File: src/rtl/mem_rsp_buffer.sv
// In-order read response buffer in front of a fixed-latency memory island port.
// Turns the island's non-stallable response into a ready/valid stream.
//
// Ports:
//   clk_i, rst_i          clock, synchronous active-high reset
//   req_valid_i/ready_o   requester request handshake
//   req_addr_i/write_i    request address and direction (1 = write)
//   req_data_i/strb_i     write data and byte enables
//   rsp_valid_o/ready_i   read response handshake
//   rsp_data_o            read data, in request order
//   mem_req_o/mem_rsp_i   island request / response
//   outstanding_o         reads in flight plus reads buffered

package mem_rsp_buffer_pkg;

    typedef struct packed {
        logic [31:0] addr;
        logic        write;
        logic [31:0] data;
        logic [3:0]  strb;
    } mem_req_q_t;

    typedef struct packed {
        logic       q_valid;
        mem_req_q_t q;
    } mem_req_t;

    typedef struct packed {
        logic [31:0] data;
    } mem_rsp_p_t;

    typedef struct packed {
        logic       q_ready;
        mem_rsp_p_t p;
    } mem_rsp_t;

endpackage

module mem_rsp_buffer
    import mem_rsp_buffer_pkg::*;
#(
    parameter type         mem_req_t = mem_rsp_buffer_pkg::mem_req_t,
    parameter type         mem_rsp_t = mem_rsp_buffer_pkg::mem_rsp_t,
    parameter int unsigned AddrWidth = 32,
    parameter int unsigned DataWidth = 32,
    parameter int unsigned Latency   = 1,
    parameter int unsigned Depth     = 4
) (
    input  logic                         clk_i,
    input  logic                         rst_i,
    input  logic                         req_valid_i,
    output logic                         req_ready_o,
    input  logic [AddrWidth-1:0]         req_addr_i,
    input  logic                         req_write_i,
    input  logic [DataWidth-1:0]         req_data_i,
    input  logic [DataWidth/8-1:0]       req_strb_i,
    output logic                         rsp_valid_o,
    input  logic                         rsp_ready_i,
    output logic [DataWidth-1:0]         rsp_data_o,
    output mem_req_t                     mem_req_o,
    input  mem_rsp_t                     mem_rsp_i,
    output logic [$clog2(Depth+1)-1:0]   outstanding_o
);

    localparam int unsigned CntW = $clog2(Depth + 1);
    localparam int unsigned PtrW = (Depth > 1) ? $clog2(Depth) : 1;

    localparam logic [PtrW-1:0] LastPtr = PtrW'(Depth - 1);
    localparam logic [CntW-1:0] DepthC  = CntW'(Depth);
    localparam logic [CntW-1:0] OneC    = CntW'(1);
    localparam logic [PtrW-1:0] OneP    = PtrW'(1);

    // Credit counter and FIFO bookkeeping
    logic [CntW-1:0]      r_cnt;
    logic [CntW-1:0]      r_fill;
    logic [PtrW-1:0]      r_wptr;
    logic [PtrW-1:0]      r_rptr;
    logic [DataWidth-1:0] r_mem [Depth];
    logic [Latency-1:0]   r_pipe;

    logic w_credit_ok;
    logic w_hs;
    logic w_rd_hs;
    logic w_push;
    logic w_pop;
    logic w_empty;
    logic w_full;

    // Writes bypass the credit check: they never produce a response beat.
    assign w_credit_ok = (r_cnt < DepthC) | req_write_i;

    assign req_ready_o = mem_rsp_i.q_ready & w_credit_ok & ~rst_i;
    assign w_hs        = req_valid_i & req_ready_o;
    assign w_rd_hs     = w_hs & ~req_write_i;

    assign w_empty = (r_fill == '0);
    assign w_full  = (r_fill == DepthC);

    // Island data is valid exactly when the tracked read leaves the pipe.
    assign w_push = r_pipe[Latency-1];
    assign w_pop  = rsp_valid_o & rsp_ready_i;

    assign rsp_valid_o   = ~w_empty;
    assign rsp_data_o    = r_mem[r_rptr];
    assign outstanding_o = r_cnt;

    always_comb begin
        mem_req_o         = '0;
        mem_req_o.q_valid = req_valid_i & w_credit_ok & ~rst_i;
        mem_req_o.q.addr  = req_addr_i;
        mem_req_o.q.write = req_write_i;
        mem_req_o.q.data  = req_data_i;
        mem_req_o.q.strb  = req_strb_i;
    end

    // Credit is taken at the read handshake and returned only at pop,
    // so a slot is always reserved for every read the island returns.
    always_ff @(posedge clk_i) begin
        if (rst_i) begin
            r_cnt <= '0;
        end else begin
            unique case ({w_rd_hs, w_pop})
                2'b10:   r_cnt <= r_cnt + OneC;
                2'b01:   r_cnt <= r_cnt - OneC;
                default: r_cnt <= r_cnt;
            endcase
        end
    end

    always_ff @(posedge clk_i) begin
        if (rst_i) begin
            r_pipe <= '0;
        end else begin
            r_pipe[0] <= w_rd_hs;
            for (int i = 1; i < Latency; i++) begin
                r_pipe[i] <= r_pipe[i-1];
            end
        end
    end

    always_ff @(posedge clk_i) begin
        if (rst_i) begin
            r_fill <= '0;
        end else begin
            unique case ({w_push, w_pop})
                2'b10:   r_fill <= r_fill + OneC;
                2'b01:   r_fill <= r_fill - OneC;
                default: r_fill <= r_fill;
            endcase
        end
    end

    // Pointers wrap explicitly so any Depth works, not only powers of two.
    always_ff @(posedge clk_i) begin
        if (rst_i) begin
            r_wptr <= '0;
        end else if (w_push) begin
            r_wptr <= (r_wptr == LastPtr) ? '0 : r_wptr + OneP;
        end
    end

    always_ff @(posedge clk_i) begin
        if (rst_i) begin
            r_rptr <= '0;
        end else if (w_pop) begin
            r_rptr <= (r_rptr == LastPtr) ? '0 : r_rptr + OneP;
        end
    end

    always_ff @(posedge clk_i) begin
        if (rst_i) begin
            for (int i = 0; i < Depth; i++) begin
                r_mem[i] <= '0;
            end
        end else if (w_push) begin
            r_mem[r_wptr] <= mem_rsp_i.p.data;
        end
    end

    always_ff @(posedge clk_i) begin
        if (!rst_i) begin
            assert (!(w_push && w_full));
        end
    end

endmodule

File: config.mk
export PLATFORM = asap7
export DESIGN_NAME = mem_rsp_buffer
export DESIGN_NICKNAME = d
export VERILOG_FILES = /design/src/rtl/mem_rsp_buffer.sv
export SDC_FILE = /design/constraint.sdc
export NUM_CORES = 1
export LEC_CHECK = 0
export BUFFER_PORTS_ARGS = -buffer_cell BUFx2_ASAP7_75t_R
export CORE_AREA = 1 1 15.3 15.5
export CORNER = BC
export CTS_BUF_LIST = BUFx16f_ASAP7_75t_R
export CTS_CLUSTER_DIAMETER = 15
export DETAILED_ROUTE_END_ITERATION = 8
export DIE_AREA = 0 0 16.3 16.5
export GPL_TIMING_DRIVEN = 0
export PLACE_DENSITY = 0.87
export SLEW_MARGIN = 20
export SYNTH_ARGS = -nofsm -noshare
export SYNTH_HDL_FRONTEND = slang
export SYNTH_SLANG_ARGS = --single-unit
File: constraint.sdc
# times in ps, capacitances in fF
create_clock -name clk_i -period 220 [get_ports clk_i]
set_input_delay 22 -clock clk_i [delete_from_list [all_inputs] [get_ports clk_i]]
set_output_delay 22 -clock clk_i [all_outputs]
set_load 0.5 [all_outputs]
File: asap7_excerpts/config.mk
# Some lines of asap7/config.mk
# The design's config.mk overrides what is set with ?=.
export DONT_USE_CELLS          = *x1p*_ASAP7* *xp*_ASAP7*
export DONT_USE_CELLS          += SDF* ICG*
export PLACE_DENSITY ?= 0.60
export MIN_ROUTING_LAYER       ?= M2
export MIN_CLK_ROUTING_LAYER   ?= M4
export MAX_ROUTING_LAYER       ?= M7
File: asap7_excerpts/tech.lef
# Some lines of asap7/lef/asap7_tech_1x_201209.lef
LAYER M2
  TYPE ROUTING ;
  DIRECTION HORIZONTAL ;
  WIDTH 0.018 ;
  PITCH 0.045 0.036 ;
END M2
LAYER M3
  TYPE ROUTING ;
  DIRECTION VERTICAL ;
  PITCH 0.036 ;
  WIDTH 0.018 ;
END M3
LAYER M4
  TYPE ROUTING ;
  DIRECTION HORIZONTAL ;
  PITCH 0.048 ;
  WIDTH 0.024 ;
END M4
LAYER M5
  TYPE ROUTING ;
  DIRECTION VERTICAL ;
  PITCH 0.048 ;
  WIDTH 0.024 ;
END M5
LAYER M6
  TYPE ROUTING ;
  DIRECTION HORIZONTAL ;
  PITCH 0.064 ;
  WIDTH 0.032 ;
END M6
LAYER M7
  TYPE ROUTING ;
  DIRECTION VERTICAL ;
  PITCH 0.064 ;
  WIDTH 0.032 ;
  TYPE ROUTING ;
  DIRECTION VERTICAL ;
END M7
# Some lines of asap7/lef/asap7sc7p5t_28_R_1x_220121a.lef
SITE asap7sc7p5t
  CLASS CORE ;
  SIZE 0.054 BY 0.270 ;
END asap7sc7p5t
File: asap7_excerpts/setRC.tcl
# Some lines of asap7/setRC.tcl
# kohm/um and fF/um, for estimates until the routed wires are extracted.
set_layer_rc -layer M2 -resistance 4.62311E-02 -capacitance 1.84542E-01
set_layer_rc -layer M3 -resistance 3.63251E-02 -capacitance 1.53955E-01
set_layer_rc -layer M4 -resistance 2.03083E-02 -capacitance 1.89434E-01
set_layer_rc -layer M5 -resistance 1.93005E-02 -capacitance 1.71593E-01
set_layer_rc -layer M6 -resistance 1.18619E-02 -capacitance 1.76146E-01
set_layer_rc -layer M7 -resistance 1.25311E-02 -capacitance 1.47030E-01
set_wire_rc -signal -resistance 3.23151E-02 -capacitance 1.73323E-01
set_wire_rc -clock -resistance 5.13971E-02 -capacitance 1.44549E-01
File: asap7_excerpts/cells.lib
/* Excerpt of the cell library that the flow read, with its values unchanged. It holds, for a
   selection of cell families, the type with the most total area after synthesis of the first run.
   It also covers part of the worst setup path after layout of the first run. Delay tables are given
   for some arcs of that path. Where several tables fit an arc's edges, the slowest sets its delay;
   tables that set no delay on this path are left out. All files have the units and conditions of
   the first. Other cells, attributes and tables are omitted. */
/* asap7/lib/NLDM/asap7sc7p5t_AO_RVT_FF_nldm_211120.lib.gz */
library (asap7sc7p5t_AO_RVT_FF_nldm_211120) {
  delay_model : table_lookup;
  capacitive_load_unit (1,ff);
  leakage_power_unit : "1pW";
  time_unit : "1ps";
  voltage_unit : "1V";
  input_threshold_pct_fall : 50;
  input_threshold_pct_rise : 50;
  nom_temperature : 0;
  nom_voltage : 0.77;
  output_threshold_pct_fall : 50;
  output_threshold_pct_rise : 50;
  slew_lower_threshold_pct_fall : 10;
  slew_lower_threshold_pct_rise : 10;
  slew_upper_threshold_pct_fall : 90;
  slew_upper_threshold_pct_rise : 90;
  operating_conditions (PVT_0P77V_0C) {
    process : 1;
    temperature : 0;
    voltage : 0.77;
  }
  cell (AO21x1_ASAP7_75t_R) {
    area : 0.08748;
    leakage_power () {
      value : 82.0151;
    }
    pin (Y) {
      direction : output;
      function : "(A1 * A2) + (B)";
    }
    pin (A1) {
      direction : input;
      capacitance : 0.620008;
    }
    pin (A2) {
      direction : input;
      capacitance : 0.634173;
    }
    pin (B) {
      direction : input;
      capacitance : 0.634463;
    }
  }
}
/* asap7/lib/NLDM/asap7sc7p5t_INVBUF_RVT_FF_nldm_220122.lib.gz */
library (asap7sc7p5t_INVBUF_RVT_FF_nldm_211120) {
  lu_table_template (delay_template_7x7_x1) {
    variable_1 : input_net_transition;
    variable_2 : total_output_net_capacitance;
  }
  cell (BUFx2_ASAP7_75t_R) {
    area : 0.0729;
    leakage_power () {
      value : 86.9786;
    }
    pin (Y) {
      direction : output;
      function : "A";
    }
    pin (A) {
      direction : input;
      capacitance : 0.577042;
    }
  }
  cell (BUFx6f_ASAP7_75t_R) {
    area : 0.1458;
    pin (Y) {
      direction : output;
      function : "A";
      timing () {
        related_pin : "A";
        timing_sense : positive_unate;
        timing_type : combinational;
        cell_rise (delay_template_7x7_x1) {
          index_1 ("5, 10, 20, 40, 80, 160, 320");
          index_2 ("2.88, 5.76, 11.52, 23.04, 46.08, 92.16, 184.32");
          values ( \
            "11.1796, 12.8783, 15.8158, 21.211, 31.6714, 52.4367, 93.878", \
            "12.7552, 14.4453, 17.3573, 22.7503, 33.1754, 54.0266, 95.4381", \
            "15.2904, 17.0001, 19.9247, 25.3504, 35.7968, 56.5456, 97.9057", \
            "18.7636, 20.5212, 23.5191, 28.9429, 39.4394, 60.216, 101.649", \
            "23.2679, 25.1298, 28.2278, 33.6601, 44.03, 64.9119, 106.453", \
            "28.7549, 30.8306, 34.1025, 39.6278, 50.11, 70.8639, 112.367", \
            "34.8474, 37.2272, 40.9109, 46.8083, 57.3144, 77.7961, 119.399" \
          );
        }
      }
    }
    pin (A) {
      direction : input;
      capacitance : 1.33316;
    }
  }
}
/* asap7/lib/NLDM/asap7sc7p5t_OA_RVT_FF_nldm_211120.lib.gz */
library (asap7sc7p5t_OA_RVT_FF_nldm_211120) {
  lu_table_template (delay_template_7x7_x1) {
    variable_1 : input_net_transition;
    variable_2 : total_output_net_capacitance;
  }
  cell (OA211x2_ASAP7_75t_R) {
    area : 0.11664;
    pin (Y) {
      direction : output;
      function : "(A1 * B * C) + (A2 * B * C)";
      timing () {
        related_pin : "B";
        timing_sense : positive_unate;
        timing_type : combinational;
        when : "(A1 * A2 * C)";
        cell_fall (delay_template_7x7_x1) {
          index_1 ("5, 10, 20, 40, 80, 160, 320");
          index_2 ("1.44, 2.88, 5.76, 11.52, 23.04, 46.08, 92.16");
          values ( \
            "25.5709, 28.4498, 33.0229, 40.6906, 54.6497, 81.6411, 135.344", \
            "27.1545, 30.0301, 34.6137, 42.2793, 56.2518, 83.2508, 136.919", \
            "30.2822, 33.1619, 37.7473, 45.4664, 59.4371, 86.4662, 140.152", \
            "37.2423, 40.0897, 44.6696, 52.339, 66.1468, 93.1346, 146.809", \
            "48.6831, 51.7503, 56.5542, 64.3494, 78.3568, 105.297, 158.872", \
            "65.2794, 68.6959, 73.9071, 82.1731, 96.3258, 123.216, 176.919", \
            "90.0987, 93.9446, 99.7867, 108.586, 123.282, 150.49, 204.032" \
          );
        }
      }
    }
    pin (A1) {
      direction : input;
      capacitance : 0.541166;
    }
    pin (A2) {
      direction : input;
      capacitance : 0.570419;
    }
    pin (B) {
      direction : input;
      capacitance : 0.437017;
    }
    pin (C) {
      direction : input;
      capacitance : 0.447261;
    }
  }
  cell (OAI21x1_ASAP7_75t_R) {
    area : 0.11664;
    leakage_power () {
      value : 91.5746;
    }
    pin (Y) {
      direction : output;
      function : "(!A1 * !A2) + (!B)";
    }
    pin (A1) {
      direction : input;
      capacitance : 1.23921;
    }
    pin (A2) {
      direction : input;
      capacitance : 1.07892;
    }
    pin (B) {
      direction : input;
      capacitance : 1.37889;
    }
  }
}
/* asap7/lib/NLDM/asap7sc7p5t_SIMPLE_RVT_FF_nldm_211120.lib.gz */
library (asap7sc7p5t_SIMPLE_RVT_FF_nldm_250407) {
  cell (NAND2x1_ASAP7_75t_R) {
    area : 0.08748;
    cell_leakage_power : 73.0228;
    leakage_power () {
      value : 73.0228;
    }
    pin (Y) {
      direction : output;
      function : "(!A) + (!B)";
    }
    pin (A) {
      direction : input;
      capacitance : 1.07898;
    }
    pin (B) {
      direction : input;
      capacitance : 1.08055;
    }
  }
}
/* asap7/lib/NLDM/asap7sc7p5t_SEQ_RVT_FF_nldm_220123.lib */
library (asap7sc7p5t_SEQ_RVT_FF_nldm_220123) {
  lu_table_template (delay_template_7x7) {
    variable_1 : input_net_transition;
    variable_2 : total_output_net_capacitance;
  }
  cell (DFFHQNx1_ASAP7_75t_R) {
    area : 0.2916;
    leakage_power () {
      value : 150.698;
    }
    pin (QN) {
      direction : output;
      function : "IQN";
      timing () {
        related_pin : "CLK";
        timing_sense : non_unate;
        timing_type : rising_edge;
        cell_rise (delay_template_7x7) {
          index_1 ("5, 10, 20, 40, 80, 160, 320");
          index_2 ("0.72, 1.44, 2.88, 5.76, 11.52, 23.04, 46.08");
          values ( \
            "33.7549, 37.0862, 42.5329, 51.6495, 67.6078, 98.0141, 158.312", \
            "35.3278, 38.6193, 44.0722, 53.2093, 69.1807, 99.5755, 159.863", \
            "37.8917, 41.225, 46.6707, 55.7888, 71.7458, 102.15, 162.447", \
            "41.5975, 44.9369, 50.3807, 59.4977, 75.4545, 105.863, 166.15", \
            "46.4214, 49.7606, 55.2055, 64.3239, 80.2705, 110.691, 170.977", \
            "52.6827, 56.0193, 61.4665, 70.5944, 86.5556, 116.977, 177.287", \
            "60.1412, 63.481, 68.9239, 78.0464, 94.0076, 124.42, 184.711" \
          );
        }
      }
    }
    pin (CLK) {
      direction : input;
      capacitance : 0.52201;
    }
    pin (D) {
      direction : input;
      capacitance : 0.62135;
    }
    ff (IQN,IQNN) {
      clocked_on : "CLK";
      next_state : "!D";
    }
  }
}
Cells and area after synthesis of the first run, for the excerpt's cell types:

Cells by type
* DFFHQNx1: count 141, area 41.116 um^2
* OAI21x1: count 98, area 11.431 um^2
* BUFx2: count 118, area 8.602 um^2
* AO21x1: count 65, area 5.686 um^2
* OA211x2: count 35, area 4.082 um^2
* NAND2x1: count 37, area 3.237 um^2
* BUFx6f: count 9, area 1.312 um^2
* types not in the excerpt (22): count 274, area 24.509 um^2
* total: count 777, area 99.975 um^2

Worst setup path after layout of the first run, arc by arc:

With extracted wires. A load is pins plus wire; the timer also models wire resistance, so a delay can differ from the table's value at that load.

* path kind: flip-flop to output port
* launch clock arrival: 44.6 ps

Arc by arc
* DFFHQNx1: arc CLK to QN, edge in and out rise to rise, wire delay to the input 0.0 ps, input slew 8.4 ps, fanout 2, load capacitance 2.44 fF, arc delay 41.8 ps
* BUFx6f: arc A to Y, edge in and out rise to rise, wire delay to the input 0.3 ps, input slew 23.6 ps, fanout 10, load capacitance 10.43 fF, arc delay 19.4 ps
* BUFx6f: arc A to Y, edge in and out rise to rise, wire delay to the input 1.6 ps, input slew 15.8 ps, fanout 10, load capacitance 14.54 fF, arc delay 17.8 ps
* NAND2x1: arc B to Y, edge in and out rise to fall, wire delay to the input 5.2 ps, input slew 25.3 ps, fanout 1, load capacitance 0.62 fF, arc delay 7.5 ps
* OA211x2: arc B to Y, edge in and out fall to fall, wire delay to the input 0.0 ps, input slew 9.5 ps, fanout 1, load capacitance 0.84 fF, arc delay 25.8 ps
* AO21x1: arc B to Y, edge in and out fall to fall, wire delay to the input 0.1 ps, input slew 9.6 ps, fanout 1, load capacitance 0.98 fF, arc delay 16.7 ps
* BUFx2: arc A to Y, edge in and out fall to fall, wire delay to the input 0.1 ps, input slew 8.9 ps, fanout 1, load capacitance 0.74 fF, arc delay 13.6 ps

* arrival time: 194.6 ps
* data required time: 198.0 ps
* path slack: 3.4 ps

==> results.yml, run 1 <==
flow_run:
  cap_viol_max_count: 0
sta:
  timing.clock.skew_ps: 3.587
  final_min_period_over_clock_period_pct: 98.43
  grt_setup_unrepaired: "true"
  finalSetupViolCount: 0
  tightestPinTransition_ps: 51.63
  timing.slew.headroom_pct: 83.87
  finalMaxSlewViolations: 0
  timing.final.hold_violations: 0
  final_critical_path_setup_slack_ps: 3.450
  max_frequency_mhz: 4618
  timing.setup.tns_ps: 0
  period_minus_slack_ps: 216.6
yosys:
  synthesis.area_um2: 99.98
  syn-num-nets: 884
  yosysTopAreaCellShare_pct: 41.13
  synth-warning-count: 1
  synth_area_leaders: "DFFHQNx1, OAI21x1, OA21x2"
  synth_instances: 777
  yosysSeqAreaShare_pct: 41.13
  synth.avg_cell_area_um2: 0.1287
  synth.ff_latch_count: 141
  asyncSetResetFlopFracSynth_pct: 0
  synth_area_leader_cell: "DFFHQNx1"
  ys_types: 29
  yosys_most_used_dff: "DFFHQNx1"
worst_setup_path:
  reg2regPathDepth: 7
  crit_path_start_kind: "flip-flop"
  critPathKind: "reg -> out"
  timing.critical_path.to_type: "primary output"
  worst_ep_arrival_time_ps: 195
  crit_fanout: 10
  cp_data_required_time_ps: 198
  r2r-start: "r_fill[0]$_SDFFE_PP0P_"
floorplan:
  floorplan.die.width_um: 16.30
  die_height_um: 16.50
  initial_core_util_pct: 49.01
  placement_rows: 53
  num_io_pins: 213
  core_um2: 204.0
  floorplan.die_area_um2: 269.0
global_routing:
  grt.overflow.total: 0
  global_route_wire_length_before_repair_um: 3554
  grt_pass1_vias: 7447
  pin_count_of_the_biggest_net_entering_global_routing: 17
  grt.total_usage_pct: 10.55
clock_tree:
  cts.reportedPaths.clkPinSlew_ps: 10
  cts-buffers-inserted: 17
  tritoncts_num_sinks: 141
  cts_root_buf: "BUFx16f"
  htree_num_levels: 4
  tritoncts: "done"
  insertion_delay_ps: 45
  cts_setup_buffers: 0
  maximum_buffer_depth_of_the_clock_tree: 2
outcome:
  outcome: "complete, no violations"
detailed_routing:
  detail-route-antenna-nets: 0
  route.vias.total: 7699
  route.m4.wl_um: 304
  dr.first_iter.drc_count: 161
  top_layer_reached_by_signal_wires: "M5"
  vias_per_cell: 7.050
  wl_per_cell_um: 2.131
  postRouteWirelength_um: 2327
  detailroute.wirelength.m3_um: 1114
  routedLengthm2_um: 743
  detail_route.first_pass.iterations: 4
  drt_drc_violations_left: 0
power:
  power_per_cell_area_mw_per_mm2: 22640
  vdd_drop_max_uv: 8306
  p_leak_nw: 86.35
final_layout:
  finish.instance_area_um2: 123.4
  layout.cells.most_common: "BUFx2"
  diodes_inserted: 0
  layout-area-overhead-vs-synth_pct: 23.46
  drive_gt1_share_pct: 49.70
  layout_common_cells: "BUFx2, DFFHQNx1, OAI21x1"
  layout.nets: 1080
place:
  io_buffer_count: 144
  placedInstanceArea_um2: 113.6
  gp_routability_congestion: 0.5604
  preCtsSetupSlack_ps: 11.60
  post-dp-hpwl_um: 1678
hold_path:
  worst_hold_startpoint: "mem_rsp_i[20]"
  worst_hold_depth: 3
  min-delay-path-class: "in -> reg"
-- final cells by class --
cell class              count  area (um2)
plain buffers             132       10.94
clock inverters            13      0.8456
fillers                  1007       80.57
inverters                  73       3.222
clock buffers              19       6.094
repair buffers            177       12.90
multi-input cells         431       45.21
flip-flops and latches    141       41.13
well taps                 106       3.091
-- path summary, 6_finish.rpt --
kind                            slack, ps                            end
worst max register to register         11  outstanding_o[2]$_SDFFE_PP0P_
worst min register to register         46     r_mem[0][12]$_SDFFCE_PN0P_
worst max-delay path                    3                 rsp_data_o[17]
worst min-delay path                    5         r_mem[3][20]$_DFFE_PP_
-- logic make-up after synthesis --
| logic type | synth area share [%] |
|---|---|
| buffers and inverters | 13.65 |
| and+or+nand+nor | 8.925 |
| DFF | 41.13 |
| xor gates and xnor gates | 1.138 |
| adders and majority gates | 0.2042 |
| AOI/OAI and AO/OA | 34.96 |
-- routing by layer --
metal	global-route usage (%)	vias up
M3	21.20	609
M2	22.43	3938
M4	3.122	176
M5	4.908	0
M1	-	2976
M6	0	0
M7	0	-
-- sequential cells by signal (all words and copies together) (netlist names), named ones only --
| name | cells |
|---|---|
| r_pipe | 1 |
| r_mem | 128 |
| r_fill | 3 |
| r_wptr | 2 |
| r_rptr | 2 |
| outstanding_o | 3 |
-- power by group --
part | internal, W | switching, W | total [W]
combinational | 0.000239 | 0.000215 | 0.000454
sequential | 0.00103 | 0.0000439 | 0.00108
clock | 0.000807 | 0.000456 | 0.00126
-- what timing repair did --
item | CTS | global route
hold buffers | 33 | 0
resized for setup | 20 | 6
endpoints found under the hold margin | 129 | 0
endpoints found under the setup margin | 32 | 32
-- worst max-delay path: stages, from the launching register on --
cell      delay (ps)
DFFHQNx1          42
BUFx6f            19
BUFx6f            18
NAND2x1            8
OA211x2           26
AO21x1            17
BUFx2             14
-- cell usage after synthesis, types with 2 or more instances --
master    instances
AND2x2            5
AND3x1            5
AND4x1            2
AO21x1           65
AO32x1           32
BUFx2           118
BUFx3             2
BUFx4f            3
BUFx6f            9
DFFHQNx1        141
INVx1            72
NAND2x1          37
NOR2x1           32
OA211x2          35
OA21x2           97
OAI21x1          98
OR2x2             2
OR3x1             5
OR4x1             3
XNOR2x2           3
XOR2x2            3
-- stage by stage --
stage / total power, W / instances / hold WS (ps) / utilization (%)
3_5_place_dp: 0.001535 / 1027 / 40.87 / 55.67
5_1_grt: 0.002846 / 1092 / 2.362 / 60.51
3_3_place_gp: 0.001531 / 1027 / 40.94 / 55.67
2_1_floorplan: 0.001402 / 777 / 24.63 / -
6_report: 0.002794 / 1092 / 4.624 / 60.51
4_1_cts: 0.002796 / 1092 / 1.825 / 60.43
Power figures use the tool's default switching activity.
==> inputs of run 2 (changes only) <==
- CTS_BUF_LIST: BUFx16f_ASAP7_75t_R -> unset
==> results.yml, run 2 (same netlist as run 1, synthesis figures left out) <==
outcome:
  outcome: "finished, violations left"
  violations: "setup timing"
flow_run:
  cap_viol_max_count: 0
power:
  pwr-share-seq_pct: 40.3
  combinational_share_of_power_pct: 18.7
  cell_internal_pwr_w: 0.001986
  netSwitchingPower_w: 0.0006695
  vdd_drop_max_uv: 7088
  power_per_cell_area_mw_per_mm2: 20630
  power_frac_clock_pct: 41.0
  p_leak_nw: 91.32
  switching_share_pct: 25.21
sta:
  final_min_period_over_clock_period_pct: 108.3
  grt_setup_unrepaired: "true"
  tightestPinTransition_ps: 52.12
  max_frequency_mhz: 4196
  timing.slew.headroom_pct: 83.71
  finalMaxSlewViolations: 0
  final_critical_path_setup_slack_ps: -18.33
  timing.clock.skew_ps: 2.997
  finalSetupViolCount: 32
  period_minus_slack_ps: 238.3
  timing.setup.tns_ps: -418.6
  timing.final.hold_violations: 0
final_layout:
  layout_common_cells: "BUFx2, DFFHQNx1, OAI21x1"
  finalCoreUtilization_pct: 63.11
  largest_register_ffs: 128
  drive_gt1_share_pct: 53.39
  layout.cells.most_common: "BUFx2"
  layout.nets: 1156
  finish.instance_area_um2: 128.8
  layout-area-overhead-vs-synth_pct: 28.79
  diodes_inserted: 0
  largest-register: "r_mem"
  final_cells: 1168
detailed_routing:
  vias_per_cell: 6.949
  wl_per_cell_um: 2.095
  postRouteWirelength_um: 2447
  detail-route-antenna-nets: 0
  route.vias.total: 8116
  dr.first_iter.drc_count: 232
  detail_route.first_pass.iterations: 4
  drt_drc_violations_left: 0
clock_tree:
  tritoncts_num_sinks: 141
  tritoncts: "done"
  insertion_delay_ps: 62
  cts.reportedPaths.clkPinSlew_ps: 12
  cts_root_buf: "BUFx4"
  cts-buffers-inserted: 17
  maximum_buffer_depth_of_the_clock_tree: 2
  htree_num_levels: 4
hold_path:
  min-delay-path-class: "in -> reg"
  worst_hold_depth: 4
global_routing:
  grt.overflow.total: 0
  pin_count_of_the_biggest_net_entering_global_routing: 17
  global_route_wire_length_before_repair_um: 3633
  grt_pass1_vias: 7701
  grt.total_usage_pct: 10.75
floorplan:
  core_um2: 204.0
  die_height_um: 16.50
  floorplan.die.width_um: 16.30
  placement_rows: 53
  num_io_pins: 213
  floorplan.die_area_um2: 269.0
  initial_core_util_pct: 49.01
worst_setup_path:
  crit_path_start_kind: "flip-flop"
  cp_data_required_time_ps: 198
  crit_fanout: 10
  r2r_setup_slack_ps: 11
  timing.critical_path.to_type: "primary output"
  critPathKind: "reg -> out"
  reg2regPathDepth: 7
  worst_ep_arrival_time_ps: 216
place:
  post-dp-hpwl_um: 1678
  gp_routability_congestion: 0.5604
  dp_cells: 1027
  io_buffer_count: 144
  placedInstanceArea_um2: 113.6
-- run 2: cell count changes in the layout (fill, tap and decap cells not counted), sizes merged --
cell  previous run  this run
BUF            328       411
INV             86        79
-- run 2: area by class of cell --
type                            instances  area, um2
Clock inverter                          6     0.4666
Inverter                               73      3.208
Tap cell                              106      3.091
Sequential cell                       141      41.13
Multi-Input combinational cell        431      45.21
Clock buffer                           26      5.322
Fill cell                             945      75.25
Timing Repair Buffer                  253      18.74
Buffer                                132      11.59
-- run 2: critical path: stages (launching register included) --
cell	delay, ps
DFFHQNx1	45
BUFx6f	21
BUFx12f	16
NAND2x1	8
OA211x2	26
AO21x1	18
BUFx3	13
-- run 2: layer usage --
metal | part of all wire [%] | vias up | routed length (um) | GRT usage (%)
M1 | - | 3128 | - | -
M2 | 32 | 4161 | 777 | 22.71
M3 | 49 | 653 | 1210 | 21.95
M4 | 13 | 174 | 310 | 3.122
M5 | 6.0 | 0 | 148 | 4.769
M6 | 0 | 0 | 0 | 0
M7 | 0 | - | 0 | 0
-- run 2: worst paths after layout --
kind,endpoint,from
hold reg to reg,r_mem[3][30]$_DFFE_PP_,r_mem[3][30]$_DFFE_PP_
setup reg to reg,outstanding_o[2]$_SDFFE_PP0P_,r_fill[0]$_SDFFE_PP0P_
hold / removal,r_mem[2][10]$_SDFFCE_PN0P_,mem_rsp_i[10]
setup / recovery,rsp_data_o[23],flip-flop
-- run 2: metrics by stage --
stage	hold WS, ps	power (W)	setup WS, ps
global placement	40.94	0.001531	13.42
CTS	0.006412	0.002632	-13.20
finish	1.604	0.002656	-18.33
floorplan	24.63	0.001402	20.69
global route	-0.1976	0.002707	-23.54
detailed placement	40.87	0.001535	11.60
-- run 2: power groups by stage --
stage / Combinational, W / Sequential (W) / Clock, W
4_1_cts: 0.000473 / 0.00107 / 0.00109
5_1_grt: 0.000514 / 0.00107 / 0.00112
3_5_place_dp: 0.000432 / 0.00110 / 0
2_1_floorplan: 0.000304 / 0.00110 / 0
3_3_place_gp: 0.000430 / 0.00110 / 0
6_report: 0.000497 / 0.00107 / 0.00109
-- run 2: timing repair --
item | in CTS | in global routing
hold buffers | 85 | 21
gates resized for setup | 21 | 33
hold endpoints to repair | 131 | 41
setup endpoints to repair | 32 | 32
gates cloned | 0 | 2
setup buffers | 1 | 0
pin swaps | 0 | 1
==> inputs of run 3 (changes only) <==
- GPL_TIMING_DRIVEN: 0 -> unset
==> results.yml, run 3 (same netlist as run 1, synthesis figures left out) <==
detailed_routing:
  detail_route.first_pass.iterations: 4
  postRouteWirelength_um: 2024
  dr.first_iter.drc_count: 192
  vias_per_cell: 7.249
  routedLengthm2_um: 674
  route.vias.total: 7307
  drt_drc_violations_left: 0
  detail-route-antenna-nets: 0
  detailroute.wirelength.m3_um: 1037
  wl_per_cell_um: 2.008
  route.m4.wl_um: 233
power:
  vdd_drop_max_uv: 6410
  p_leak_nw: 85.27
  cell_internal_pwr_w: 0.001801
  pwr-share-seq_pct: 42.3
  power_frac_clock_pct: 40.1
  power_per_cell_area_mw_per_mm2: 21300
  netSwitchingPower_w: 0.0007211
  combinational_share_of_power_pct: 17.6
  switching_share_pct: 28.59
hold_path:
  min-delay-path-class: "in -> reg"
  worst_hold_startpoint: "req_write_i"
final_layout:
  filler_cell_count: 943
  largest-register: "r_mem"
  layout-area-overhead-vs-synth_pct: 18.42
  layout.nets: 996
  layout_common_cells: "BUFx2, DFFHQNx1, OAI21x1"
  layout.cells.most_common: "BUFx2"
  largest_register_ffs: 128
  finalCoreUtilization_pct: 58.03
  drive_gt1_share_pct: 45.79
  final_cells: 1008
  diodes_inserted: 0
place:
  gp_routability_congestion: 0.5197
  dp_cells: 844
  post-dp-hpwl_um: 1145
  io_buffer_count: 76
worst_setup_path:
  crit_path_start_kind: "flip-flop"
  timing.critical_path.to_type: "primary output"
  crit_path_top_delay_cell: "DFFHQNx3"
  crit_fanout: 11
  crit_path_cell_trace: "BUFx12f -> BUFx16f -> NAND2x1 -> OA211x2 -> AO21x1 -> BUFx3"
  wp_buf_inv: 3
  worst_ep_arrival_time_ps: 221
  cp_data_required_time_ps: 198
  r2r-start: "r_pipe$_SDFF_PP0_"
  timing.critical_path.slowest_cell_delay_ps: 51
  timing.critical_path.max_delay_family: "buffers and inverters"
  critPathKind: "reg -> out"
flow_run:
  cap_viol_max_count: 0
clock_tree:
  tritoncts: "done"
  cts-buffers-inserted: 17
  htree_num_levels: 4
  cts.reportedPaths.clkPinSlew_ps: 14
  tritoncts_num_sinks: 141
  insertion_delay_ps: 64
  maximum_buffer_depth_of_the_clock_tree: 2
  cts_root_buf: "BUFx4"
sta:
  tightestPinTransition_ps: 160.6
  timing.final.hold_violations: 0
  timing.slew.headroom_pct: 49.81
  timing.clock.skew_ps: 4.917
  finalMaxSlewViolations: 0
  finalSetupViolCount: 32
  grt_setup_unrepaired: "true"
  final_critical_path_setup_slack_ps: -23.18
  max_frequency_mhz: 4112
  final_min_period_over_clock_period_pct: 110.5
  period_minus_slack_ps: 243.2
global_routing:
  grt.total_usage_pct: 9.403
  global_route_wire_length_before_repair_um: 3250
  grt_pass1_vias: 6861
  grt.overflow.total: 0
  pin_count_of_the_biggest_net_entering_global_routing: 66
floorplan:
  floorplan.die_area_um2: 269.0
  core_um2: 204.0
  num_io_pins: 213
  floorplan.die.width_um: 16.30
  die_height_um: 16.50
  initial_core_util_pct: 49.01
  placement_rows: 53
outcome:
  violations: "setup timing"
  outcome: "finished, violations left"
run 3: changes by cell type in the layout (fill, tap and decap cells not counted), sizes merged:
cell / before / now
BUF: 411 / 244
INV: 79 / 83
CKINVDC: 0 / 3
run 3: path summary, 6_finish.rpt:
path / to / slack, ps / cells past startpoint
worst min register to register: r_mem[3][18]$_DFFE_PP_ / 46 / 2
worst max register to register: r_mem[3][21]$_DFFE_PP_ / 15 / 5
worst max-delay path: rsp_data_o[4] / -23 / 6
worst min-delay path: r_pipe$_SDFF_PP0_ / 2 / 4
run 3: repair_timing:
action                                  in CTS  in global routing
gates cloned                                 8                  0
endpoints found under the hold margin      130                 41
hold buffers                               105                 18
gates resized for setup                     37                  2
setup buffers                                1                  0
endpoints found under the setup margin      32                 32
run 3: layout make-up:
cell class | count | area [um2] | share of cell area (%)
multi-input combinational | 431 | 45.37 | 38.33
inverter | 73 | 3.222 | 2.722
sequential | 141 | 41.14 | 34.75
clock buffer | 19 | 3.835 | 3.239
timing repair buffer | 225 | 19.60 | 16.55
clock inverter | 13 | 2.129 | 1.798
tap | 106 | 3.091 | 2.611
run 3: through the flow:
step                      hold WS, ps  setup TNS (ps)  setup WS, ps  instance area [um2]  total power (W)
after floorplan                 24.63               0         20.69                99.98         0.001402
after global placement          40.98               0         27.35                100.6         0.001471
after detailed placement        41.23               0         26.39                100.6         0.001475
after CTS                     0.07646          -582.2        -21.28                117.0         0.002522
after global routing           0.6059          -847.6        -28.83                118.4         0.002582
final                           2.074          -644.5        -23.18                118.4         0.002522
run 3: power groups by stage:
stage,clock network (W),logic (W),registers (W)
2_1_floorplan,0,0.000304,0.00110
3_3_place_gp,0,0.000375,0.00110
3_5_place_dp,0,0.000378,0.00110
4_1_cts,0.00102,0.000438,0.00107
5_1_grt,0.00105,0.000464,0.00107
6_report,0.00101,0.000444,0.00107
run 3: layer usage:
layer / part of all wire (%) / global-route usage (%)
M7: 0 / 0
M6: 0.15 / 0.3296
M5: 3.7 / 2.662
M4: 12 / 3.356
M3: 51 / 20.00
M2: 33 / 19.50
run 3: worst reg2reg max path, stage delays in order (launching register included):
cell      delay [ps]
DFFHQNx1          64
INVx1             18
AND4x1            43
BUFx6f            27
AO32x1            31
BUFx2             14
